File: config.mk
export PLATFORM = ihp-sg13g2
export DESIGN_NAME = icache_fill_ctrl
export DESIGN_NICKNAME = d
export VERILOG_FILES = /design/src/rtl/icache_fill_ctrl.sv
export SDC_FILE = /design/constraint.sdc
export NUM_CORES = 1
export LEC_CHECK = 0
export BUFFER_PORTS_ARGS = -buffer_cell sg13g2_buf_2
export CORE_ASPECT_RATIO = 1.2
export CORE_MARGIN = 35
export CORE_UTILIZATION = 62
export CTS_BUF_LIST = sg13g2_buf_4 sg13g2_buf_8
export CTS_CLUSTER_DIAMETER = 150
export DETAILED_ROUTE_END_ITERATION = 10
export PLACE_DENSITY = 0.82
export SYNTH_ARGS = -nofsm -noshare
export SYNTH_HDL_FRONTEND = slang
export SYNTH_SLANG_ARGS = --single-unit
File: constraint.sdc
create_clock -name clk -period 2.5 [get_ports clk]
set_input_delay 0.5 -clock clk [delete_from_list [all_inputs] [get_ports clk]]
set_output_delay 0.5 -clock clk [all_outputs]
set_load 0.005 [all_outputs]
File: src/rtl/icache_fill_ctrl.sv
// Direct-mapped read-only instruction cache, 8 lines x 4 words x 16 bits, with a word-serial line fill.
// Hits answer in the request cycle; a miss stalls fetch while words 0..3 are fetched in order, then responds.
module icache_fill_ctrl (
  input  logic        clk,
  input  logic        rst,
  input  logic [15:0] Addr,
  input  logic        Rd,
  input  logic        Wr,
  output logic [15:0] DataOut,
  output logic        Done,
  output logic        Stall,
  output logic        CacheHit,
  output logic        err,
  output logic        mem_req,
  output logic [15:0] mem_addr,
  input  logic        mem_ack,
  input  logic [15:0] mem_rdata
);

  typedef enum logic [1:0] {IDLE, FILL, RESP} state_t;

  state_t      state_q, state_d;
  logic [1:0]  fill_cnt_q, fill_cnt_d;
  logic [15:1] req_addr_q, req_addr_d;
  logic [7:0]  valid_q, valid_d;
  logic        quiet_q;
  logic [9:0]  tag_q  [8];
  logic [15:0] data_q [8][4];

  logic [2:0]  idx, req_idx;
  logic [1:0]  off, req_off;
  logic        lookup_hit, rd_legal, active;
  logic        fill_we, tag_we;

  assign idx        = Addr[5:3];
  assign off        = Addr[2:1];
  assign req_idx    = req_addr_q[5:3];
  assign req_off    = req_addr_q[2:1];
  assign lookup_hit = valid_q[idx] && (tag_q[idx] == Addr[15:6]);
  assign rd_legal   = Rd && !Wr && !Addr[0];
  // The cycle after reset is kept silent so no request is accepted before outputs settle.
  assign active     = !rst && !quiet_q;

  always_comb begin
    state_d    = state_q;
    fill_cnt_d = fill_cnt_q;
    req_addr_d = req_addr_q;
    valid_d    = valid_q;
    fill_we    = 1'b0;
    tag_we     = 1'b0;
    DataOut    = 16'h0000;
    Done       = 1'b0;
    Stall      = 1'b0;
    CacheHit   = 1'b0;
    err        = 1'b0;
    mem_req    = 1'b0;
    mem_addr   = 16'h0000;
    if (active) begin
      case (state_q)
        IDLE: begin
          if (Wr || (Rd && Addr[0])) begin
            err = 1'b1;
          end else if (rd_legal) begin
            if (lookup_hit) begin
              Done     = 1'b1;
              CacheHit = 1'b1;
              DataOut  = data_q[idx][off];
            end else begin
              Stall      = 1'b1;
              state_d    = FILL;
              req_addr_d = Addr[15:1];
              fill_cnt_d = 2'd0;
            end
          end
        end
        FILL: begin
          Stall    = 1'b1;
          mem_req  = 1'b1;
          mem_addr = {req_addr_q[15:3], fill_cnt_q, 1'b0};
          if (mem_ack) begin
            fill_we    = 1'b1;
            fill_cnt_d = fill_cnt_q + 2'd1;
            if (fill_cnt_q == 2'd3) begin
              tag_we           = 1'b1;
              valid_d[req_idx] = 1'b1;
              state_d          = RESP;
            end
          end
        end
        RESP: begin
          Done    = 1'b1;
          DataOut = data_q[req_idx][req_off];
          state_d = IDLE;
        end
        default: state_d = IDLE;
      endcase
    end
  end

  always_ff @(posedge clk) begin
    if (rst) begin
      state_q    <= IDLE;
      fill_cnt_q <= 2'd0;
      req_addr_q <= '0;
      valid_q    <= 8'h00;
      quiet_q    <= 1'b1;
    end else begin
      state_q    <= state_d;
      fill_cnt_q <= fill_cnt_d;
      req_addr_q <= req_addr_d;
      valid_q    <= valid_d;
      quiet_q    <= 1'b0;
    end
  end

  // Data and tag storage need no reset; the valid bits guard them.
  always_ff @(posedge clk) begin
    if (fill_we) data_q[req_idx][fill_cnt_q] <= mem_rdata;
    if (tag_we)  tag_q[req_idx] <= req_addr_q[15:6];
  end

endmodule

# Word level (Yosys, flattened, before mapping)
# Memory sizes are Yosys's and may differ from the RTL's. A register that Yosys moved wholly into a read port is not among the register bits.
# Index checks and enable logic that the tools add are counted.
# totals
register_bits	28
ramBits	592
inputBits	37
mem_count	2
# memory_table
name	depth	width	read_ports	rd_clocked_by_memory_dff	write_ports	line	text
data_q	8	64	2	1	1	28	logic [15:0] data_q [8][4];
tag_q	8	10	1	0	1	27	logic [9:0] tag_q [8];
# classes
n_addsub	1
magnitude_cmp	7
eq_ne	9
mux	61
bitwise	6
reduce_logical	18
# ops
op	count
2-to-1 mux 16 bit	11
binary-select mux 16 bit (select 2 bit)	2
2-to-1 mux 64 bit	1
demux 16 bit (select 2 bit)	1
case mux 16 bit (2 select lines)	1
2-to-1 mux 1 bit	28
2-to-1 mux 2 bit	9
AND reduction 6 bit	2
== test 10 bit	1
!= test 2 bit (second input constant)	5
>= comparator 3 bit (second input constant)	3
inverter 2 -> 3 bit	3
< comparator 3 x 4 -> 1 bit (second input constant)	2
bitwise OR 8 bit	1
case mux 2 bit (2 select lines)	2
logical AND 1 bit	7
2-to-1 mux 3 bit	2
AND reduction 5 bit	1
== test 2 bit (second input constant)	2
zero test 1 bit	4
case mux 1 bit (2 select lines)	2
AND reduction 4 bit	1
binary-select mux 1 bit (select 3 bit)	1
demux 1 bit (select 3 bit)	1
other kinds (8)	9

# Depth between registers and ports, before layout
# Gate-level depths: netlist (run 1).
# logic_depth
ltp_word	9
mapped_depth	12
mapped_depth_nobuf	7

# Least setup slack after synthesis (run 1)
# Ideal clock, no wire load.
# synth_path
kind	in2out
from	input port Addr[5]
to	output port DataOut[10]
arrival_ns	1.743
required_time_ns	2.000
setup_slack_ns	0.257
stages	11
path_buffers	4
path_cell_list	buf_16 > buf_16 > mux2_1 > mux4_1 > xnor2_1 > nand4_1 > nor4_2 > nand2_2 > buf_8 > buf_16 > o21ai_1
# synth_between
elab_chain_len	9
elab_cells_between_ends	14
cone_classes	eq/ne: 1; mux: 10; reduce/logical: 1; memory: 2
# synth_rtl
element	line	text
start, declared	6	input logic [15:0] Addr,
memory read (8 x 64 bit)	--	
binary-select mux 16 bit (select 2 bit)	67	DataOut = data_q[idx][off];
2-to-1 mux 16 bit (implied by the code) (2 in series)	67	
2-to-1 mux 16 bit (*)	64	if (lookup_hit) begin
2-to-1 mux 16 bit (*)	63	end else if (rd_legal) begin
2-to-1 mux 16 bit (*)	61	if (Wr || (Rd && Addr[0])) begin
case mux 16 bit (2 select lines) (*)	59	case (state_q)
2-to-1 mux 16 bit (*)	58	if (active) begin
end, declared	9	output logic [15:0] DataOut,
# Every way passes the cells marked *; elsewhere a longest branch is shown, timed or not. The select of a mux whose other input is x is not followed.

# Final worst setup path (run 1)
# layout_path
from	input port Addr[5]
to	output port DataOut[3]
# The elaborated chain is that of the path after synthesis.

==> results of run 1 <==
-- layout by cell type (no fill, tap or decap), types with 3 or more instances in the layout --
master,Yosys,final
buf_1,132,219
nand2_1,24,24
nor4_2,3,3
tiehi,1,623
buf_2,45,173
o21ai_1,17,17
buf_8,29,132
nor2b_1,33,33
mux2_1,643,643
inv_1,5,6
xnor2_1,10,10
nand2b_1,4,4
a21oi_1,20,18
dfrbpq_1,623,623
nor4_1,3,3
and2_1,15,15
nor3_1,4,4
nand3_1,10,10
buf_16,5,3
nand4_1,6,6
mux4_1,339,339
nor2_1,39,39
buf_4,47,24
-- critical path, stage by stage --
cell     delay, ns
buf_16        0.06
buf_16        0.07
mux4_1        0.21
mux2_1        0.14
xnor2_1       0.16
nand3_1       0.16
nor4_2        0.20
nand2_2       0.09
buf_8         0.12
o21ai_1       0.23
buf_2         0.16
-- logic make-up after synthesis --
kind of cell	count (synthesis)
AO/OA/AOI/OAI	38
XOR/XNOR	11
buffers and inverters	263
flip-flops	623
multiplexers	982
other	2
AND/OR/NAND/NOR	151
-- report_power, final --
group	switching [mW]	internal, mW
logic	0.509	0.678
registers	0.0668	13.6
clock network	2.45	2.86
total	3.03	17.2
-- cell type report --
type | instances | area share (%)
clock buffer | 97 | 3.35
tie | 624 | 6.63
timing repair buffer | 454 | 6.55
sequential | 623 | 44.7
inverter | 5 | 0.0399
multi-input combinational | 1182 | 38.7
clock inverter | 1 | 0.00797
-- worst max-delay path by stage --
stage                     startpoint           to  slack [ns]  cells after the start
final                        Addr[5]   DataOut[3]       -0.11                     11
after global routing         Addr[5]   DataOut[3]       -0.20                     11
after CTS                    Addr[5]   DataOut[3]       -0.09                     11
after detailed placement     Addr[5]  DataOut[12]       -0.28                     11
after global placement       Addr[5]  DataOut[12]       -0.27                     11
after floorplan              Addr[5]  DataOut[10]        0.26                     11
-- per-stage QoR --
stage               hold slack [ns]  worst slack [ns]  setup TNS, ns  util (%)  power (mW)
global route                  0.221            -0.197          -2.60      71.5        20.6
finish                        0.276            -0.114          -1.06      71.5        20.2
CTS                           0.234           -0.0880         -0.764      71.5        20.2
floorplan                     0.282             0.257              0         -        14.7
global placement              0.293            -0.270          -3.20      68.9        15.0
detailed placement            0.295            -0.282          -4.31      68.9        15.0
-- per-layer routing --
metal / track usage [%] / vias up / wire (um)
Metal5: 0.0186 / - / 237
Metal4: 0.385 / 19 / 4740
Metal3: 15.8 / 592 / 50300
Metal2: 27.4 / 9863 / 66300
Metal1: - / 9956 / -
-- timing repair --
action,4_1_cts,5_1_grt
hold buffers,0,0
pin swaps,19,3
gates resized for setup,23,4
setup buffers,3,2
endpoints found under the setup margin,18,17
-- registers in the layout (all words and copies together), names as in the netlist, named ones only --
register    flops
fill_cnt_q      2
tag_q          80
req_addr_q     15
quiet_q         1
data_q        512
state_q         2
valid_q         8
==> reports/qor.txt, run 1 <==
Initial Utilization: 62.8%
Routed wire length: 122000 um
Cells on worst reg2reg path: 8
Status: finished, violations left
Die W: 354 um
Main synth FF type: dfrbpq_1
# IOs: 74
Area delta synth->final: 13.9%
Placed instance count: 2883
Worst skew pair latency: 0.37 ns
Period minus WS final: 2.61 ns
GPL Wtd Cong: 0.523
Most common cell in the synthesized netlist: mux2_1
WL per Instance: 40.7 um
CP Launch Type: input port
Residual DRC: 0
Post-synthesis mux area share: 41.0%
Critical path type: in2out
Post-DP HPWL: 92700 um
Pins over their slew limit: 0
Fillcell total: 3754
Synth top cells by count: mux2_1, dfrbpq_1, mux4_1, buf_1, buf_4
Simple-gate share of the synthesized area: 2.23%
HP Start: rst
Compound-cell area share of the yosys netlist: 0.581%
Largest net degree at the start of global routing: 17
Pwr/cell area: 296 nW/um^2
Die Y: 411 um
Synth warnings: 1
TritonCTS buffer count: 95
Detailed Route Iter0 Violations: 1261
Hold EP: quiet_q
Max_slew headroom: 78.3%
Worst slew pin tran: 0.544 ns
Final clock period utilization by the worst path: 105%
Maximum clock insertion buffer count: 3
Post-synthesis sequential area ratio: 50.9%
Port buffer count: 72
Max Cap Violations: 0
Detailed Routing Iterations Pass 1: 4
Flop2flop setup slack: 0.33 ns
Crit Path Max Fanout: 8
Antenna Nets Post-Route: 0
Area post-placement: 65700 um^2
TritonCTS Sinks: 623
Max-fanout violation count: 1
Area leader, netlist: dfrbpq_1
CTS tree: built
Worst EP arrival: 2.11 ns
Peak supply drop: 4.77 mV
Reg2reg end: data_q[1][63]
# Taps: 0
Min-delay worst type: in2reg
Max Clock Freq: 383 MHz
Final Hold Viols: 0
Worst EP required: 2.00 ns
Gr ovfl total: 0
Static Leak: 2160 nW
GRT Total Usage: 10.6%
Storage element area: 30500 um^2
Violations in the final reports: fanout limit, setup timing
Final setup vio count: 16
Multi-input combinational cell area: 26400 um^2
RR Startpoint: state_q[1]
Fin area: 68300 um^2
Rows: 89
Share of cells above drive strength 1: 11.5%
ANT cells: 0
Vias in the first global route: 21440
Initial antenna violation count: 0
Vias per cell: 6.84
Core Region: 95400 um^2
Final Non-Filler Cells: 2986
RSZ-0062 raised after global routing: true
Synth Register Bits: 623
Synth top area share: 50.9%
Leading cell types by total area after synthesis: dfrbpq_1, mux4_1, mux2_1
Vias: 20430
Synth Area per Inst: 29.0 um^2
First-pass GRT wire length: 178000 um
Distinct cells, synth: 32
CTS root buf: buf_8
Die area: 145000 um^2
Largest family of logic cells by synthesized area: multiplexers
Final worst slack: -0.114 ns
Clk_skew: 0.0101 ns
Hold path cells: 1
Final net count: 3022
CP endpoint kind: output pin
# H-tree levels: 4
Post-Syn Area: 59900 um^2
Clock-pin slew on the worst setup and hold paths: 0.03 ns
XOR/XNOR Fraction of Synth Area: 0.266%
Mapped Cells: 2070
(Power assumes the default switching activity.)
==> run 2: changes to the inputs <==
- SKIP_CTS_REPAIR_TIMING: unset -> 1
==> run 2 against run 1 <==
The flow still finishes with violations (fanout limit, setup timing). Count of clock-buffer cells in the layout did not move. Worst setup slack improved by 0.0038 ns. Critical path type unchanged. Design area hardly changed. Register-to-register slack got worse by 0.04 ns.
==> reports/qor.txt, run 2 (same netlist as run 1, synthesis figures left out) <==
RSZ-0062 raised after global routing: true
Max Cap Violations: 0
Worst skew pair latency: 0.37 ns
First-pass GRT wire length: 178000 um
Detailed Routing Iterations Pass 1: 4
Final Hold Viols: 0
Pins over their slew limit: 0
Max FFs per register: 512
GPL Wtd Cong: 0.523
Share of cells above drive strength 1: 11.3%
Port buffer count: 72
Initial antenna violation count: 0
Violations in the final reports: fanout limit, setup timing
Peak supply drop: 4.76 mV
CP endpoint kind: output pin
Top flop regs: data_q (512), tag_q (80), req_addr_q (15)
# Taps: 0
Vias per cell: 6.83
Final net count: 3023
Worst EP arrival: 2.11 ns
CTS root buf: buf_8
CP Launch Type: input port
Worst EP required: 2.00 ns
Core Region: 95400 um^2
Slowest cell on the critical path: mux4_1
Crit Path Max Fanout: 8
Top reg by flops: data_q
Pwr/cell area: 296 nW/um^2
ANT cells: 0
Antenna Nets Post-Route: 0
Period minus WS final: 2.61 ns
Vias: 20404
Rows: 89
Clk_skew: 0.00890 ns
Fillcell total: 3763
CP max stage delay: 0.24 ns
GRT Total Usage: 10.6%
Vias in the first global route: 21417
Final clock period utilization by the worst path: 104%
Max-fanout violation count: 1
Most frequent cells in the layout: mux2_1, dfrbpq_1, tiehi
Final setup vio count: 16
Max_slew headroom: 78.1%
Largest net degree at the start of global routing: 17
TritonCTS Sinks: 623
Setup_tns: -0.955 ns
Die Y: 411 um
Residual DRC: 0
Status: finished, violations left
Clock-pin slew on the worst setup and hold paths: 0.03 ns
Min-delay worst type: in2reg
TritonCTS buffer count: 95
Worst slew pin tran: 0.550 ns
Placed instance count: 2883
# IOs: 74
Gr ovfl total: 0
Static Leak: 2160 nW
Detailed Route Iter0 Violations: 1286
Final Non-Filler Cells: 2987
WL per Instance: 40.6 um
Die W: 354 um
Commonest non-fill, non-tap cell in the layout: mux2_1
Max Clock Freq: 383 MHz
Area delta synth->final: 13.8%
Die area: 145000 um^2
Crit-path cells: buf_16 -> buf_1 -> mux4_1 -> mux2_1 -> xnor2_1 -> nand2_1 -> nor4_2 -> nand2_2 -> buf_8 -> buf_1 -> buf_8 -> o21ai_1 -> buf_2
Maximum clock insertion buffer count: 3
Critical path type: in2out
CTS tree: built
Initial Utilization: 62.8%
# H-tree levels: 4
Post-DP HPWL: 92700 um
Routed wire length: 121000 um
Final worst slack: -0.110 ns
-- run 2: worst paths after layout --
kind / start / end / slack [ns] / cells after the start
worst max-delay path: Addr[5] / DataOut[4] / -0.11 / 13
worst min-delay path: rst / quiet_q / 0.28 / 1
worst max register to register: state_q[1] / data_q[1][63] / 0.29 / 8
worst min register to register: valid_q[5] / valid_q[5] / 0.31 / 2
-- run 2: report_power, final --
part	switching (mW)	internal [mW]	total [mW]
Combinational	0.508	0.677	1.19
Clock	2.45	2.86	5.31
Sequential	0.0664	13.6	13.7
Total	3.03	17.2	20.2
-- run 2: per-layer routing --
layer	vias up	share of wire, %	track usage, %	wire, um
Metal1	9963	-	-	-
Metal3	573	42	15.7	50500
Metal5	-	0.097	0.0186	118
Metal2	9860	55	27.4	66300
Metal4	8	3.7	0.317	4540
-- run 2: worst max-delay path, delay by kind of cell --
family                 cells  cell delay (ns)
buffers and inverters      6             0.55
AND/OR/NAND/NOR            3             0.41
multiplexers               2             0.37
AO/OA/AOI/OAI              1             0.11
XOR/XNOR                   1             0.16
-- run 2: final cells by class --
cell class / count / area (um^2) / area share [%]
Sequential cell: 623 / 30500 / 44.7
Multi-Input combinational cell: 1182 / 26400 / 38.8
Clock inverter: 1 / 5.44 / 0.00798
Tie cell: 624 / 4530 / 6.64
Timing Repair Buffer: 455 / 4420 / 6.48
Clock buffer: 97 / 2290 / 3.35
Inverter: 5 / 27.2 / 0.0399
-- run 2: per-stage QoR --
| stage | hold slack (ns) | util (%) | worst slack (ns) | cell area (um^2) | power [mW] |
|---|---|---|---|---|---|
| after floorplan | 0.282 | - | 0.257 | 64500 | 14.7 |
| after global placement | 0.293 | 68.9 | -0.270 | 65700 | 15.0 |
| after detailed placement | 0.295 | 68.9 | -0.282 | 65700 | 15.0 |
| after CTS | 0.234 | 71.3 | -0.286 | 68000 | 20.2 |
| after global routing | 0.221 | 71.5 | -0.200 | 68200 | 20.6 |
| final | 0.280 | 71.5 | -0.110 | 68200 | 20.2 |
==> run 3: changes to the inputs <==
- ABC_AREA: unset -> 1
==> run 3 against run 2 <==
The flow still finishes with violations (fanout limit, setup timing). Design area is 9.1% higher. Combinational power increased by 6%. Die area increased by 6.3%. Non-clock buffer count up 393. Clock power is 1% higher. Largest cell class unchanged.
==> reports/qor.txt, run 3 <==
TritonCTS buffer count: 95
Initial Utilization: 63.1%
Fillcell total: 4838
Commonest non-fill, non-tap cell in the layout: o21ai_1
Max-fanout violation count: 1
Die W: 365 um
Residual DRC: 0
Final Hold Viols: 0
CTS root buf: buf_8
Share of cells above drive strength 1: 8.62%
Most common cell in the synthesized netlist: o21ai_1
Post-Syn Area: 64600 um^2
Violations in the final reports: fanout limit, setup timing
Synth top area share: 47.3%
CP endpoint kind: output pin
Detailed Routing Iterations Pass 1: 5
Crit Path Max Fanout: 8
Core Region: 102000 um^2
Synth Area per Inst: 14.4 um^2
Critical path type: in2out
Largest net degree at the start of global routing: 17
Top reg by flops: data_q
Initial antenna violation count: 2
Rows: 92
# IOs: 74
CP max stage delay: 0.22 ns
WL per Instance: 27.7 um
Final clock period utilization by the worst path: 110%
Max Clock Freq: 364 MHz
Area leader, netlist: dfrbpq_1
Clock-pin slew on the worst setup and hold paths: 0.03 ns
Worst slew pin tran: 0.520 ns
# Taps: 0
Fin area: 74400 um^2
Post-DP HPWL: 121000 um
GRT Total Usage: 12.7%
Die area: 154000 um^2
Slowest cell on the critical path: nand3_1
Top flop regs: data_q (512), tag_q (80), req_addr_q (15)
Worst skew pair latency: 0.39 ns
Most frequent cells in the layout: o21ai_1, nand2_1, tiehi
Main synth FF type: dfrbpq_1
Distinct cells, synth: 38
Placed instance count: 5502
Mapped Cells: 4497
CP Launch Type: input port
Vias in the first global route: 32943
Setup_tns: -2.92 ns
Maximum clock insertion buffer count: 3
First-pass GRT wire length: 232000 um
CTS tree: built
Port buffer count: 72
Status: finished, violations left
Final core utilization: 72.7%
Final worst slack: -0.247 ns
Pins over their slew limit: 0
Gr ovfl total: 0
Antenna Nets Post-Route: 0
Static Leak: 2130 nW
Routed wire length: 155000 um
TritonCTS Sinks: 623
Max_slew headroom: 79.3%
Clk_skew: 0.0119 ns
Final setup vio count: 17
RSZ-0062 raised after global routing: true
Area post-placement: 71600 um^2
Die Y: 424 um
Crit-path cells: buf_16 -> buf_16 -> buf_2 -> buf_8 -> nand2b_1 -> nand3_1 -> nand3_1 -> nand2_1 -> nand2_1 -> nand2_1 -> nand4_1 -> nor4_2 -> nand3_1 -> buf_8 -> buf_16 -> o21ai_1 -> buf_2 -> buf_8
Max Cap Violations: 0
Vias per cell: 6.34
Peak supply drop: 9.12 mV
Final Non-Filler Cells: 5619
Detailed Route Iter0 Violations: 2989
Area delta synth->final: 15.2%
Leading cell types by total area after synthesis: dfrbpq_1, o21ai_1, a21oi_1
Worst hold margin: 0.266 ns
Min-delay worst type: in2reg
Final net count: 5651
Pwr/cell area: 271 nW/um^2
Post-synthesis sequential area ratio: 47.3%
Synth warnings: 1
Vias: 35609
Max FFs per register: 512
Synth top cells by count: o21ai_1, nand2_1, dfrbpq_1, a21oi_1, nand3_1
# H-tree levels: 4
GPL Wtd Cong: 0.518
Synth Register Bits: 623
Period minus WS final: 2.75 ns
Worst EP arrival: 2.25 ns
Worst EP required: 2.00 ns
[run 3: metrics by stage]
stage	setup WS (ns)	power [mW]
6_report	-0.247	20.2
5_1_grt	-0.373	20.6
4_1_cts	-0.500	20.1
3_5_place_dp	-0.496	14.9
3_3_place_gp	-0.224	14.8
2_1_floorplan	0.393	14.4
[run 3: final timing paths]
path	startpoint	end	slack, ns	cells past startpoint
hold / removal	rst	quiet_q	0.27	1
setup / recovery	Addr[5]	DataOut[1]	-0.25	18
hold reg to reg	data_q[4][53]	data_q[4][53]	0.29	2
setup reg to reg	state_q[0]	data_q[3][20]	0.55	11
[run 3: power breakdown]
part,total [mW],internal [mW],switching [mW]
clock network,5.38,2.86,2.53
registers,13.5,13.5,0.0152
logic,1.26,0.427,0.833
total,20.2,16.8,3.37
[run 3: worst max-delay path, delay by kind of cell]
family | cells | cell delay, ns
compound gates | 1 | 0.13
buf+inv | 8 | 0.71
simple gates | 9 | 0.89
[run 3: layout make-up]
cell class	instances	area, um^2	share of cell area [%]
Antenna cell	4	21.8	0.0293
Clock buffer	97	2290	3.08
Clock inverter	1	5.44	0.00732
Inverter	352	1990	2.68
Multi-Input combinational cell	3070	26800	36.0
Sequential cell	623	30500	41.0
Tie cell	624	4530	6.09
Timing Repair Buffer	848	8220	11.1
[run 3: cells by family after synthesis]
| family | synth area share (%) |
|---|---|
| and+or+nand+nor | 16.3 |
| xor gates and xnor gates | 0.0449 |
| DFF | 47.3 |
| buffers and inverters | 11.3 |
| other | 0.0225 |
| AOI/OAI and AO/OA | 25.1 |
[run 3: metal layers]
metal	global-route usage, %	vias up	wire length, um
Metal1	-	17317	-
Metal2	31.4	16100	72800
Metal3	19.8	2128	66400
Metal4	0.883	64	15900
Metal5	0	-	350
